[config.mk]
export PLATFORM = ihp-sg13g2
export DESIGN_NAME = instr_encoder_flat
export DESIGN_NICKNAME = d
export VERILOG_FILES = /design/src/rtl/instr_encoder_if.sv /design/src/rtl/instr_encoder.sv /design/src/flat_wrapper.sv
export SDC_FILE = /design/constraint.sdc
export NUM_CORES = 1
export LEC_CHECK = 0
export BUFFER_PORTS_ARGS = -buffer_cell sg13g2_buf_2
export CAP_MARGIN = 10
export CORE_ASPECT_RATIO = 0.5
export CORE_MARGIN = 25
export CORE_UTILIZATION = 55
export CTS_BUF_LIST = sg13g2_buf_4 sg13g2_buf_8 sg13g2_buf_16
export DETAILED_ROUTE_END_ITERATION = 16
export GPL_TIMING_DRIVEN = 1
export MAX_ROUTING_LAYER = Metal4
export PLACE_DENSITY = 0.83
export SLEW_MARGIN = 10
export SYNTH_ARGS = -nofsm -noshare
export SYNTH_HDL_FRONTEND = slang
export SYNTH_SLANG_ARGS = --single-unit
export TNS_END_PERCENT = 5
[constraint.sdc]
create_clock -name clk -period 1.9 [get_ports clk]
set_input_delay 0 -clock clk [delete_from_list [all_inputs] [get_ports clk]]
set_output_delay 0 -clock clk [all_outputs]
set_load 0.01 [all_outputs]
[src/rtl/instr_encoder_if.sv]
// ----------------------------------------------------------------------------
// instr_encoder_if
// Record stream and instruction-memory write port of the instruction encoder.
//   in_valid/in_ready  : record handshake (accepted when both are high)
//   in_class/in_op     : format class and op select within the class
//   in_rs/in_rt/in_rd  : register fields
//   in_imm             : immediate (R class uses in_imm[4:0] as shamt)
//   in_last            : final record of the load session
//   wr_en/wr_addr/wr_data : instruction memory write strobe, word address, word
// Modports: master drives records and observes the write port; slave is the
// encoder.
// ----------------------------------------------------------------------------
interface instr_encoder_if #(
  parameter int ADDR_W = 6
);
  logic              in_valid;
  logic              in_ready;
  logic [1:0]        in_class;
  logic [1:0]        in_op;
  logic [4:0]        in_rs;
  logic [4:0]        in_rt;
  logic [4:0]        in_rd;
  logic [15:0]       in_imm;
  logic              in_last;
  logic              wr_en;
  logic [ADDR_W-1:0] wr_addr;
  logic [31:0]       wr_data;

  modport master (
    output in_valid, in_class, in_op, in_rs, in_rt, in_rd, in_imm, in_last,
    input  in_ready, wr_en, wr_addr, wr_data
  );

  modport slave (
    input  in_valid, in_class, in_op, in_rs, in_rt, in_rd, in_imm, in_last,
    output in_ready, wr_en, wr_addr, wr_data
  );
endinterface

[src/rtl/instr_encoder.sv]
// ----------------------------------------------------------------------------
// instr_encoder
// Builds 32-bit MIPS instruction words from field-level records and writes
// them to sequential instruction-memory addresses during a load session.
// Ports:
//   clk        rising-edge clock
//   reset      synchronous active-high reset
//   start      begins a load session (only honoured while idle)
//   bus        instr_encoder_if.slave: record stream in, memory write port out
//   busy       high while accepting records or flushing the last write
//   done       one-cycle pulse when the session completes
//   overflow   sticky: session ended because capacity was reached
//   err_count  rejected records this session, saturating at 255
// Build option: define ENC_NOP_FILL_EN to have invalid records write a NOP
// (32'h00000000) so memory addresses stay aligned with record order;
// otherwise invalid records are dropped without a write.
// ----------------------------------------------------------------------------
module instr_encoder #(
  parameter int ADDR_W    = 6,
  parameter int BASE_ADDR = 0,
  parameter int MAX_WORDS = 64
) (
  input  logic           clk,
  input  logic           reset,
  input  logic           start,
  instr_encoder_if.slave bus,
  output logic           busy,
  output logic           done,
  output logic           overflow,
  output logic [7:0]     err_count
);

  localparam int                CNT_W   = $clog2(MAX_WORDS + 1);
  localparam logic [ADDR_W-1:0] BASE    = ADDR_W'(BASE_ADDR);
  localparam logic [CNT_W-1:0]  MAX_CNT = CNT_W'(MAX_WORDS);
`ifdef ENC_NOP_FILL_EN
  localparam logic NOP_FILL = 1'b1;
`else
  localparam logic NOP_FILL = 1'b0;
`endif

  typedef enum logic [1:0] {
    S_IDLE  = 2'b00,
    S_RUN   = 2'b01,
    S_FLUSH = 2'b10,
    S_DONE  = 2'b11
  } state_t;

  state_t            state_r, state_n;
  logic [ADDR_W-1:0] addr_r;      // next address to be written
  logic [CNT_W-1:0]  count_r;     // words written this session
  logic [7:0]        err_r;
  logic              ovf_r;
  logic              wr_en_r;
  logic [ADDR_W-1:0] wr_addr_r;
  logic [31:0]       wr_data_r;
  logic              in_ready_r;
  logic              busy_r;
  logic              done_r;

  logic              rec_ok_s;
  logic              accept_s;
  logic              write_s;
  logic              cap_hit_s;
  logic              ending_s;
  logic [31:0]       word_s;

  // Class 11 and op 3 in any class have no encoding.
  function automatic logic rec_valid(input logic [1:0] cls, input logic [1:0] op);
    return (cls != 2'b11) && (op != 2'b11);
  endfunction

  function automatic logic [31:0] encode_word(
    input logic [1:0]  cls,
    input logic [1:0]  op,
    input logic [4:0]  rs,
    input logic [4:0]  rt,
    input logic [4:0]  rd,
    input logic [15:0] imm
  );
    logic [5:0] code;
    logic [31:0] word;
    code = 6'b000000;
    word = 32'h0000_0000;
    case (cls)
      2'b00: begin
        case (op)
          2'b00:   code = 6'b000000;  // sll
          2'b01:   code = 6'b000010;  // srl
          2'b10:   code = 6'b000011;  // sra
          default: code = 6'b000000;
        endcase
        word = {6'b000000, rs, rt, rd, imm[4:0], code};
      end
      2'b01: begin
        case (op)
          2'b00:   code = 6'b001000;  // addi
          2'b01:   code = 6'b100011;  // lw
          2'b10:   code = 6'b101011;  // sw
          default: code = 6'b000000;
        endcase
        word = {code, rs, rt, imm};
      end
      2'b10: begin
        case (op)
          2'b00:   code = 6'b001100;  // andi
          2'b01:   code = 6'b001101;  // ori
          2'b10:   code = 6'b001110;  // xori
          default: code = 6'b000000;
        endcase
        word = {code, rs, rt, imm};
      end
      default: word = 32'h0000_0000;
    endcase
    return word;
  endfunction

  // Record acceptance, write decision and the word to be written.
  always_comb begin
    rec_ok_s  = rec_valid(bus.in_class, bus.in_op);
    accept_s  = bus.in_valid && (state_r == S_RUN);
    write_s   = accept_s && (rec_ok_s || NOP_FILL);
    cap_hit_s = write_s && ((count_r + CNT_W'(1)) == MAX_CNT);
    ending_s  = accept_s && (bus.in_last || cap_hit_s);
    if (rec_ok_s) begin
      word_s = encode_word(bus.in_class, bus.in_op, bus.in_rs, bus.in_rt, bus.in_rd, bus.in_imm);
    end else begin
      word_s = 32'h0000_0000;
    end
  end

  // Session FSM next-state logic.
  always_comb begin
    state_n = state_r;
    case (state_r)
      S_IDLE: begin
        if (start) begin
          state_n = S_RUN;
        end else begin
          state_n = S_IDLE;
        end
      end
      S_RUN: begin
        if (ending_s) begin
          state_n = S_FLUSH;
        end else begin
          state_n = S_RUN;
        end
      end
      S_FLUSH: state_n = S_DONE;
      S_DONE:  state_n = S_IDLE;
      default: state_n = S_IDLE;
    endcase
  end

  // Session FSM state register and status flags decoded from the next state.
  always_ff @(posedge clk) begin
    if (reset) begin
      state_r    <= S_IDLE;
      in_ready_r <= 1'b0;
      busy_r     <= 1'b0;
      done_r     <= 1'b0;
    end else begin
      state_r    <= state_n;
      in_ready_r <= (state_n == S_RUN);
      busy_r     <= (state_n == S_RUN) || (state_n == S_FLUSH);
      done_r     <= (state_n == S_DONE);
    end
  end

  // Write port, address/count tracking and error bookkeeping.
  always_ff @(posedge clk) begin
    if (reset) begin
      addr_r    <= BASE;
      count_r   <= '0;
      err_r     <= 8'h00;
      ovf_r     <= 1'b0;
      wr_en_r   <= 1'b0;
      wr_addr_r <= BASE;
      wr_data_r <= 32'h0000_0000;
    end else begin
      wr_en_r <= write_s;
      if ((state_r == S_IDLE) && start) begin
        addr_r    <= BASE;
        count_r   <= '0;
        err_r     <= 8'h00;
        ovf_r     <= 1'b0;
        wr_addr_r <= BASE;
      end else begin
        if (write_s) begin
          wr_addr_r <= addr_r;
          wr_data_r <= word_s;
          addr_r    <= addr_r + ADDR_W'(1);  // wraps modulo 2**ADDR_W
          count_r   <= count_r + CNT_W'(1);
        end
        if (accept_s && !rec_ok_s && (err_r != 8'hFF)) begin
          err_r <= err_r + 8'd1;
        end
        // A record that is both last and capacity-filling ends normally.
        if (cap_hit_s && !bus.in_last) begin
          ovf_r <= 1'b1;
        end
      end
    end
  end

  assign bus.in_ready = in_ready_r;
  assign bus.wr_en    = wr_en_r;
  assign bus.wr_addr  = wr_addr_r;
  assign bus.wr_data  = wr_data_r;
  assign busy         = busy_r;
  assign done         = done_r;
  assign overflow     = ovf_r;
  assign err_count    = err_r;

endmodule

[src/flat_wrapper.sv]
// flat-port wrapper written by rule: the top's interface ports become plain ports
module instr_encoder_flat 
#(
  parameter int ADDR_W    = 6,
  parameter int BASE_ADDR = 0,
  parameter int MAX_WORDS = 64
)
  (clk, reset, start, busy, done, overflow, err_count, bus_in_valid, bus_in_class, bus_in_op, bus_in_rs, bus_in_rt, bus_in_rd, bus_in_imm, bus_in_last, bus_in_ready, bus_wr_en, bus_wr_addr, bus_wr_data);
  instr_encoder_if #(.ADDR_W(ADDR_W)) bus_i ();
  input  logic clk;
  input  logic reset;
  input  logic start;
  output logic busy;
  output logic done;
  output logic overflow;
  output logic [7:0] err_count;
  input wire logic [$bits(bus_i.in_valid)-1:0] bus_in_valid;
  input wire logic [$bits(bus_i.in_class)-1:0] bus_in_class;
  input wire logic [$bits(bus_i.in_op)-1:0] bus_in_op;
  input wire logic [$bits(bus_i.in_rs)-1:0] bus_in_rs;
  input wire logic [$bits(bus_i.in_rt)-1:0] bus_in_rt;
  input wire logic [$bits(bus_i.in_rd)-1:0] bus_in_rd;
  input wire logic [$bits(bus_i.in_imm)-1:0] bus_in_imm;
  input wire logic [$bits(bus_i.in_last)-1:0] bus_in_last;
  output wire logic [$bits(bus_i.in_ready)-1:0] bus_in_ready;
  output wire logic [$bits(bus_i.wr_en)-1:0] bus_wr_en;
  output wire logic [$bits(bus_i.wr_addr)-1:0] bus_wr_addr;
  output wire logic [$bits(bus_i.wr_data)-1:0] bus_wr_data;
  assign bus_i.in_valid = bus_in_valid;
  assign bus_i.in_class = bus_in_class;
  assign bus_i.in_op = bus_in_op;
  assign bus_i.in_rs = bus_in_rs;
  assign bus_i.in_rt = bus_in_rt;
  assign bus_i.in_rd = bus_in_rd;
  assign bus_i.in_imm = bus_in_imm;
  assign bus_i.in_last = bus_in_last;
  assign bus_in_ready = bus_i.in_ready;
  assign bus_wr_en = bus_i.wr_en;
  assign bus_wr_addr = bus_i.wr_addr;
  assign bus_wr_data = bus_i.wr_data;
  instr_encoder #(.ADDR_W(ADDR_W), .BASE_ADDR(BASE_ADDR), .MAX_WORDS(MAX_WORDS)) u_core (.clk(clk), .reset(reset), .start(start), .bus(bus_i), .busy(busy), .done(done), .overflow(overflow), .err_count(err_count));
endmodule
==> run metrics, run 1 <==
status complete, but fails checks; failing checks fanout limit; Max Cap Viol 0; CP required 2060 ps; CP endpoint u_core.bus.wr_data[23]$_SDFFE_PP0P_; Worst Path Max Fanout 8; FF-to-FF End u_core.bus.wr_data[23]$_SDFFE_PP0P_; Post-DP HPWL 9.96 mm; row count 19; die extent in x 197 um; Clock transition at path regs 30 ps; CTS tree done; drt initial violations 255; clock latency on the worst-skew pair 290 ps; routed vias/inst 5.48; worst slew pin tran 324 ps; Metal4 wire len 222 um; startpoint types input pin; max-fanout violation count 1; GRT Total Usage 10.5%; leading area contributor after synthesis dfrbpq_1; Critical Path Source bus_in_class[0]; ys flop type dfrbpq_1; post-cts sizing count 0; hold slack 26.4 ps; FF-to-FF setup slack 560 ps; Syn Area/Cell 17.3 um^2; CP endpoint kind flip-flop; Post-Syn Area 5940 um^2; postcts setup bufs 0; fmax 0.643 GHz; Final Hold Vio Count 0; Max Clock Skew 3.25 ps; vias 3086; NumNets Final 590; total gr overflow 0; Metal3 WL post-DR 5.48 mm; DRT Pass-1 Iters 4; initial antenna violation count 0; Highest Signal Layer Metal4; Worst EP arrival 1710 ps; unique cell type count in the Yosys netlist 33; antenna fix cells 0; Post-Route WL 13.7 mm; Port Buf Inserts 89; pin count of the biggest net entering global routing 17; vias in the first global route 3204; CTS root buffer buf_8; HP Class in2reg; final period utilization 81.9%; hold buffer count at CTS 29; power per cell area 474 nW/um^2; Tap Cells 0; register area share after synthesis 53.6%; cts bufs inserted 17; Syn Inst Count 344; share of layout cells above drive strength 1 19.4%; first-pass GRT wire length 21.4 mm; Peak VDD IR 0.00365 V; largest cells by area after synthesis dfrbpq_1 (54%), nand2_1 (6.0%), a21oi_1 (4.7%), nor2_1 (4.0%), mux2_1 (3.7%); Initial Util 56.5%; RSZ-0062 raised after global routing false; Sink Count 65; Die ar. 24300 um^2; Max Slew Vio Count 0; DRC Markers 0; slew margin rel. 87.1%; H-tree Lvls 4; final setup fails 0; Final ANT Viol Nets 0; flops & latches, synth 65; Clock Path Buffers 2; total core area 10500 um^2; total negative slack 0 ps; GPL Wtd Cong 0.678; # fillers 410; Worst Setup Path Type in2reg; reg2reg path depth 6; num ports 91; Pleak 197 nW; Wirelength per Cell 24.4 um; Synth top area share 53.6%; post-layout min period 1560 ps; wire length on Metal2 8.04 mm; yosys warns 1; worst r2r src u_core.state_r[0]$_SDFF_PP0_; die height 123 um; Layout area overhead 42.3%
-- placed cells by master, fill, tap and decap left out --
cell type      netlist  layout
and2_1               7       7
a22oi_1              2       2
and4_1               5       5
tielo                1       1
buf_16               0      16
buf_2                5      90
nand3b_1             3       3
a21o_1               4       4
nor2_1              33      33
and3_1               5       5
nand3_1             10      10
nor2b_2              1       1
xnor2_1              6       6
buf_1               11      28
nand2b_1             8       8
mux2_1              12      12
xor2_1               3       3
dfrbpq_1            65      65
buf_8                4       1
nor3_2               1       1
dlygate4sd3_1        0      29
nor2b_1              5       5
a21oi_1             31      31
or2_1                1       1
nor3_1              19      19
o21ai_1             14      14
or4_1                1       1
nand2_1             49      49
nand4_1              6       6
or3_1                3       3
a221oi_1            14      14
nor4_1               1       1
tiehi                1      65
inv_1                9      24
-- kinds of logic (layout without fill, tap and decap cells) --
logic type,Yosys count,count (layout),share of synthesized area (%)
buf+inv,33,188,5.50
other cells,2,66,0.244
flops,65,65,53.6
mux,12,12,3.67
xor+xnor,9,9,2.20
compound gates,65,65,11.5
simple gates,158,158,23.3
-- sequential cells by signal, summed over array words and instances (netlist names) --
name / count
u_core.overflow: 1
u_core.addr_r: 6
u_core.bus.wr_data: 31
u_core.bus.wr_en: 1
u_core.err_count: 8
u_core.busy: 1
u_core.count_r: 7
u_core.done: 1
u_core.state_r: 2
u_core.bus.in_ready: 1
u_core.bus.wr_addr: 6
-- how the worst min path moves through the flow --
stage,start,end,cells after the start
after floorplan,bus_in_rt[0],u_core.bus.wr_data[16]$_SDFFE_PP0P_,2
after global placement,bus_in_rs[0],u_core.bus.wr_data[21]$_SDFFE_PP0P_,3
after detailed placement,bus_in_rt[2],u_core.bus.wr_data[18]$_SDFFE_PP0P_,3
after CTS,bus_in_imm[0],u_core.bus.wr_data[0]$_SDFFE_PP0P_,5
after global routing,bus_in_imm[0],u_core.bus.wr_data[0]$_SDFFE_PP0P_,5
final,bus_in_imm[0],u_core.bus.wr_data[0]$_SDFFE_PP0P_,5
-- layout make-up --
class,count,area [um^2],share of cell area [%]
Sequential cell,65,3180,37.7
Multi-Input combinational cell,244,2410,28.6
Timing Repair Buffer,147,1490,17.7
Clock buffer,17,749,8.87
Tie cell,66,479,5.67
Clock inverter,15,81.6,0.966
Inverter,9,49.0,0.580
-- report_power, final --
group          internal, mW  total [mW]  switching [mW]
sequential             1.91        1.93          0.0174
clock                  1.28        1.80           0.521
combinational         0.127       0.277           0.150
-- Yosys cell counts (6+ instances only) --
| master | number |
|---|---|
| buf_1 | 11 |
| and2_1 | 7 |
| nand3_1 | 10 |
| o21ai_1 | 14 |
| a21oi_1 | 31 |
| nand4_1 | 6 |
| nand2b_1 | 8 |
| xnor2_1 | 6 |
| a221oi_1 | 14 |
| inv_1 | 9 |
| mux2_1 | 12 |
| nor2_1 | 33 |
| nor3_1 | 19 |
| dfrbpq_1 | 65 |
| nand2_1 | 49 |
-- stage by stage --
stage / instance area, um^2 / util [%] / power, mW / instances / setup slack [ps]
5_1_grt: 8450 / 80.4 / 4.12 / 563 / 241
3_3_place_gp: 7150 / 68.0 / 2.17 / 502 / 605
6_report: 8450 / 80.4 / 4.01 / 563 / 344
2_1_floorplan: 6400 / - / 2.08 / 408 / 836
4_1_cts: 8450 / 80.4 / 4.02 / 563 / 400
3_5_place_dp: 7150 / 68.0 / 2.17 / 502 / 495
-- per-layer routing --
metal / up-vias / track usage [%]
Metal1: 1606 / -
Metal2: 1428 / 20.7
Metal3: 52 / 10.9
Metal4: 0 / 0
Metal5: - / -
-- worst max-delay path: stages --
cell and delay (ps):
dlygate4sd3_1 360, buf_2 110, a22oi_1 180, buf_1 200, and3_1 260, buf_1 200, buf_1 210, nand2_1 110
a21oi_1 80
(Power assumes the default switching activity.)
==> run 2: changes to the inputs <==
--- a/config.mk
+++ b/config.mk
@@ -9,12 +9,12 @@
 export CAP_MARGIN = 10
 export CORE_ASPECT_RATIO = 0.5
 export CORE_MARGIN = 25
-export CORE_UTILIZATION = 55
+export CORE_UTILIZATION = 49
 export CTS_BUF_LIST = sg13g2_buf_4 sg13g2_buf_8 sg13g2_buf_16
 export DETAILED_ROUTE_END_ITERATION = 16
 export GPL_TIMING_DRIVEN = 1
 export MAX_ROUTING_LAYER = Metal4
-export PLACE_DENSITY = 0.83
+export PLACE_DENSITY = 0.79
 export SLEW_MARGIN = 10
 export SYNTH_ARGS = -nofsm -noshare
 export SYNTH_HDL_FRONTEND = slang
==> constraint.sdc (replaced) <==
create_clock -name clk -period 1.4 [get_ports clk]
set_input_delay 0 -clock clk [delete_from_list [all_inputs] [get_ports clk]]
set_output_delay 0 -clock clk [all_outputs]
set_load 0.01 [all_outputs]
==> run 2 against run 1 <==
Effect of this change:
- the flow still finishes with violations (fanout limit)
- via count down 4.0%
- largest cell class unchanged
- count of clock-buffer cells in the layout unchanged
- hold slack improved by 19 ps
==> run metrics, run 2 (synthesis gave the netlist of run 1 again) <==
# placed instances 505 (was 502); Sink Count 65 (unchanged); Pleak 262 nW (was 197 nW); Max Slew Vio Count 0 (unchanged); Final Hold Vio Count 0 (unchanged); Worst EP arrival 1330 ps (was 1710 ps); initial antenna violation count 0 (unchanged); pin count of the biggest net entering global routing 17 (unchanged); total negative slack 0 ps (unchanged); HP Class in2reg (unchanged); row count 20 (was 19); Util after Layout 72.6% (was 80.4%); Worst Setup Path Type reg2reg (was in2reg); Post-DP HPWL 9.91 mm (was 9.96 mm); fmax 0.865 GHz; num ports 91 (unchanged); RSZ-0062 raised after global routing false (unchanged); die height 128 um (was 123 um); vias 2962 (was 3086); hold slack 45.3 ps (was 26.4 ps); H-tree Lvls 4 (unchanged); DRC Markers 0 (unchanged); postcts setup bufs 0 (unchanged); Peak VDD IR 0.0230 V (was 0.00365 V); routed vias/inst 5.22 (was 5.48); largest stage delay on the critical path 220 ps (was 360 ps); crit-path cells nor2b_2, nand3_1, buf_1, buf_1, a221oi_1, nor3_1 (was dlygate4sd3_1, buf_2, a22oi_1, buf_1, and3_1, buf_1, buf_1, nand2_1, a21oi_1); total gr overflow 0 (unchanged); Worst Path Max Fanout 8 (unchanged); Clock transition at path regs 30 ps (about the same); max-fanout violation count 1 (unchanged); final worst slack 244 ps (was 344 ps); post-cts sizing count 0 (unchanged); post-layout min period 1160 ps; most frequent cells in the layout buf_2 (92), dfrbpq_1 (65), tiehi (65) (was buf_2 (90), dfrbpq_1 (65), tiehi (65)); Initial Util 50.7% (was 56.5%); CP endpoint kind flip-flop (unchanged); Tap Cells 0 (unchanged); power per cell area 638 nW/um^2 (was 474 nW/um^2); CTS root buffer buf_8 (unchanged); Max Cap Viol 0 (unchanged); final setup fails 0 (unchanged); Finished Layout Cells 567 (was 563); GRT Total Usage 9.59% (was 10.5%); failing checks fanout limit (unchanged); dpl ws 260 ps (was 495 ps); commonest non-fill, non-tap cell in the layout buf_2 (unchanged); die extent in x 206 um (was 197 um); cts bufs inserted 17 (unchanged); most frequent CP cell buf_1 (unchanged); share of layout cells above drive strength 1 19.8% (was 19.4%); GPL Wtd Cong 0.664 (was 0.678); Port Buf Inserts 89 (unchanged); status complete, but fails checks (unchanged); max reg flops 31 (unchanged); Die ar. 26300 um^2 (was 24300 um^2); Clock Path Buffers 2 (unchanged); Layout area overhead 43.3% (was 42.3%); clock latency on the worst-skew pair 290 ps (about the same); slew margin rel. 87.0% (was 87.1%); Final ANT Viol Nets 0 (unchanged); CP required 1570 ps (was 2060 ps); startpoint types flip-flop (was input pin); Post-Route WL 13.1 mm (was 13.7 mm); vias in the first global route 3087 (was 3204); DRT Pass-1 Iters 4 (unchanged); total core area 11700 um^2 (was 10500 um^2); Max Clock Skew 2.56 ps (was 3.25 ps); final period utilization 82.6%; antenna fix cells 0 (unchanged); NumNets Final 594 (was 590); CTS tree done (unchanged); worst slew pin tran 325 ps (was 324 ps); first-pass GRT wire length 20.2 mm (was 21.4 mm); drt initial violations 157 (was 255); Worst path slowest cell dfrbpq_1 (was dlygate4sd3_1); Wirelength per Cell 23.1 um (was 24.4 um)
run 2: cell count changes in the layout (fill, tap and decap cells not counted), sizes merged:
cell         delta
buf             +3
dlygate4sd3     +1
run 2: cell type report:
cell class                 instances  area (um^2)
fill                             533         3210
sequential                        65         3180
multi-input combinational        244         2410
timing repair buffer             151         1550
clock buffer                      17          749
tie                               66          479
clock inverter                    15         81.6
inverter                           9         49.0
run 2: power by group:
group          internal [mW]  total [mW]  switching [mW]
Combinational          0.179       0.380           0.200
Sequential              2.59        2.61          0.0226
Clock                   1.74        2.43           0.695
run 2: critical path: cells and delay by family, from the launching register on:
| family | cells | cell delay (ps) |
|---|---|---|
| AO/OA/AOI/OAI | 1 | 130 |
| buffers and inverters | 2 | 340 |
| flip-flops | 1 | 220 |
| AND/OR/NAND/NOR | 3 | 340 |
run 2: layer usage:
metal	wire length (um)	global-route usage (%)	part of all wire (%)
Metal2	7540	18.6	58
Metal3	5250	9.99	40
Metal4	306	0	2.3
Metal5	0	-	0
run 2: repair_timing:
item / in CTS / in global routing
hold buffers: 30 / 0
endpoints found under the hold margin: 32 / 0
setup endpoints to repair: 0 / 0
run 2: final timing paths:
check	start	slack [ps]	end	cells after the start
hold / removal	bus_in_rd[0]	50	u_core.bus.wr_data[11]$_SDFFE_PP0P_	4
hold reg to reg	u_core.overflow$_SDFFE_PP0P_	280	u_core.overflow$_SDFFE_PP0P_	2
setup / recovery	u_core.state_r[0]$_SDFF_PP0_	240	u_core.bus.wr_data[1]$_SDFFE_PP0P_	6
setup reg to reg	u_core.state_r[0]$_SDFF_PP0_	240	u_core.bus.wr_data[1]$_SDFFE_PP0P_	6
run 2: metrics by stage:
step | total power, mW | instance area (um^2)
6_report | 5.43 | 8510
5_1_grt | 5.59 | 8510
4_1_cts | 5.46 | 8510
3_5_place_dp | 2.96 | 7190
3_3_place_gp | 2.95 | 7190
2_1_floorplan | 2.83 | 6400
==> run 3: changes to the inputs <==
--- a/config.mk
+++ b/config.mk
@@ -9,12 +9,12 @@
 export CAP_MARGIN = 10
 export CORE_ASPECT_RATIO = 0.5
 export CORE_MARGIN = 25
-export CORE_UTILIZATION = 49
+export CORE_UTILIZATION = 54
 export CTS_BUF_LIST = sg13g2_buf_4 sg13g2_buf_8 sg13g2_buf_16
 export DETAILED_ROUTE_END_ITERATION = 16
 export GPL_TIMING_DRIVEN = 1
 export MAX_ROUTING_LAYER = Metal4
-export PLACE_DENSITY = 0.79
+export PLACE_DENSITY = 0.82
 export SLEW_MARGIN = 10
 export SYNTH_ARGS = -nofsm -noshare
 export SYNTH_HDL_FRONTEND = slang
==> constraint.sdc (replaced) <==
create_clock -name clk -period 1.2 [get_ports clk]
set_input_delay 0 -clock clk [delete_from_list [all_inputs] [get_ports clk]]
set_output_delay 0 -clock clk [all_outputs]
set_load 0.01 [all_outputs]
==> run 3 against run 2 <==
Effect of this change:
- the flow still finishes with violations (fanout limit)
- sequential cell count unchanged
- count of clock-buffer cells in the layout is the same
- critical endpoint is now u_core.bus.wr_data[19]$_SDFFE_PP0P_
- routed wire length is 4.9% higher
- setup slack got worse by 210 ps
- non-clock buffer count is 6 higher
- register-to-register slack worse by 170 ps
- global-route usage is 1.0 points higher
- total power rose by 17%
- final cell count increased by 1.1%
- highest routed layer unchanged
==> run metrics, run 3 (synthesis gave the netlist of run 1 again) <==
final setup fails 0 (unchanged); drt initial violations 221 (was 157); slew margin rel. 87.0% (about the same); die extent in x 198 um (was 206 um); DRC Markers 0 (unchanged); fmax 0.857 GHz; Max Clock Skew 3.93 ps (was 2.56 ps); initial antenna violation count 0 (unchanged); reg2reg path depth 5 (was 6); Post-DP HPWL 9.86 mm (was 9.91 mm); failing checks fanout limit (unchanged); worst r2r src u_core.state_r[1]$_SDFF_PP0_ (was u_core.state_r[0]$_SDFF_PP0_); CP required 1360 ps (was 1570 ps); Global Route Metal2 Usage 20.8% (was 18.6%); multi-input combinational cell area 2420 um^2 (was 2410 um^2); GR Layer Usage Metal4 0.180% (was 0%); Initial Util 55.9% (was 50.7%); cts bufs inserted 17 (unchanged); Worst Path Max Fanout 8 (unchanged); # placed instances 510 (was 505); cell area after layout 8610 um^2 (was 8510 um^2); largest stage delay on the critical path 370 ps (was 220 ps); commonest non-fill, non-tap cell in the layout buf_2 (unchanged); Worst path slowest cell dlygate4sd3_1 (was dfrbpq_1); clock latency on the worst-skew pair 290 ps (about the same); startpoint types input pin (was flip-flop); H-tree Lvls 4 (unchanged); Post-Route WL 13.7 mm (was 13.1 mm); num ports 91 (unchanged); post-layout min period 1170 ps; Min-Delay Path Depth 5 (was 4); FF-to-FF setup slack 70 ps (was 240 ps); HP Class in2reg (unchanged); most frequent cells in the layout buf_2 (95), tiehi (65), dfrbpq_1 (64) (was buf_2 (92), dfrbpq_1 (65), tiehi (65)); CP Buf/Inv Count 4 (was 2); max-fanout violation count 1 (unchanged); die height 124 um (was 128 um); Final Hold Vio Count 0 (unchanged); row count 19 (was 20); Die ar. 24600 um^2 (was 26300 um^2); max reg flops 31 (unchanged); share of layout cells above drive strength 1 21.5% (was 19.8%); vias in the first global route 3215 (was 3087); CTS tree done (unchanged); Clock Path Buffers 2 (unchanged); Max Cap Viol 0 (unchanged); CP endpoint kind flip-flop (unchanged); placed inst area 7260 um^2 (was 7190 um^2); Max Slew Vio Count 0 (unchanged); first-pass GRT wire length 21.4 mm (was 20.2 mm); total core area 10600 um^2 (was 11700 um^2); end of the worst hold path u_core.bus.wr_data[0]$_SDFFE_PP0P_ (was u_core.bus.wr_data[11]$_SDFFE_PP0P_); crit-path cells dlygate4sd3_1, buf_2, a22oi_1, and3_2, buf_8, buf_4, nand2_1, a21oi_1 (was nor2b_2, nand3_1, buf_1, buf_1, a221oi_1, nor3_1); hold_sp bus_in_imm[0] (was bus_in_rd[0]); Layout area overhead 44.9% (was 43.3%); Pleak 199 nW (was 262 nW); Sink Count 65 (unchanged); power per cell area 740 nW/um^2 (was 638 nW/um^2); worst slew pin tran 326 ps (was 325 ps); GRT Total Usage 10.6% (was 9.59%); status complete, but fails checks (unchanged); Final ANT Viol Nets 0 (unchanged); Worst EP arrival 1320 ps (was 1330 ps); Finished Layout Cells 573 (was 567); routed vias/inst 5.36 (was 5.22); Clock transition at path regs 30 ps (about the same); antenna fix cells 0 (unchanged); FF-to-FF End u_core.err_count[3]$_SDFFE_PP0P_ (was u_core.bus.wr_data[1]$_SDFFE_PP0P_); pin count of the biggest net entering global routing 17 (unchanged); register area 3190 um^2 (was 3180 um^2); total gr overflow 0 (unchanged); vias 3073 (was 2962); GPL Wtd Cong 0.672 (was 0.664); GRT busiest layer Metal2 (unchanged); CP delay by family, top buffers and inverters (was simple AND/OR/NAND/NOR gates); RSZ-0062 raised after global routing true (was false); # fillers 398 (was 533); CTS root buffer buf_8 (unchanged); DRT Pass-1 Iters 4 (unchanged); NumNets Final 600 (was 594); Worst Setup Path Type in2reg (was reg2reg); Port Buf Inserts 89 (unchanged); Tap Cells 0 (unchanged); Wirelength per Cell 24.0 um (was 23.1 um); GR Util Metal3 10.8% (was 9.99%); Peak VDD IR 0.0142 V (was 0.0230 V); final period utilization 97.3%
run 3: area by class of cell:
cell class                 count  share of cell area, %
multi-input combinational    244                   28.2
clock inverter                15                  0.949
clock buffer                  17                   8.71
sequential                    65                   37.0
timing repair buffer         157                   19.0
tie                           66                   5.57
inverter                       9                  0.569
run 3: through the flow:
step                power (mW)  utilization (%)  hold WS (ps)  TNS, ps  setup slack, ps
floorplan                 3.30                -           106        0              136
global placement          3.45             68.3           170        0             97.6
detailed placement        3.46             68.3           177        0             23.5
CTS                       6.38             80.6          21.4        0             7.06
global route              6.56             81.0          29.3    -45.4            -23.9
finish                    6.37             81.0          39.7        0             32.8
run 3: repair_timing:
action | CTS | global route
endpoints found under the setup margin | 0 | 30
setup buffers | 0 | 2
hold buffers | 29 | 0
gates resized for setup | 0 | 9
hold endpoints to repair | 33 | 0
run 3: worst register-to-register path, delay by kind of cell (launching register included):
| family | cells | stage delay [ps] |
|---|---|---|
| buffers and inverters | 1 | 190 |
| AND/OR/NAND/NOR | 2 | 340 |
| flip-flops | 1 | 220 |
| AO/OA/AOI/OAI | 2 | 240 |
run 3: power by group:
part / internal, mW / switching, mW / total, mW
Clock: 2.03 / 0.822 / 2.85
Combinational: 0.223 / 0.243 / 0.465
Sequential: 3.02 / 0.0270 / 3.05
Total: 5.27 / 1.09 / 6.37
run 3: routing by layer:
| metal | wire length, um | up-vias |
|---|---|---|
| Metal4 | 469 | 0 |
| Metal5 | 0 | - |
| Metal2 | 7890 | 1377 |
| Metal1 | - | 1630 |
| Metal3 | 5370 | 66 |
run 3: how the worst max path moves through the flow:
stage	endpoint	depth (start not counted)	slack (ps)	startpoint
2_1_floorplan	u_core.err_count[5]$_SDFFE_PP0P_	5	140	u_core.state_r[1]$_SDFF_PP0_
3_3_place_gp	u_core.bus.wr_addr[4]$_SDFFE_PP0P_	6	100	u_core.state_r[0]$_SDFF_PP0_
3_5_place_dp	u_core.bus.wr_data[25]$_SDFFE_PP0P_	6	20	u_core.state_r[0]$_SDFF_PP0_
4_1_cts	u_core.bus.wr_data[19]$_SDFFE_PP0P_	6	7	u_core.state_r[0]$_SDFF_PP0_
5_1_grt	u_core.err_count[3]$_SDFFE_PP0P_	5	-20	u_core.state_r[1]$_SDFF_PP0_
6_report	u_core.bus.wr_data[19]$_SDFFE_PP0P_	8	30	bus_in_class[0]
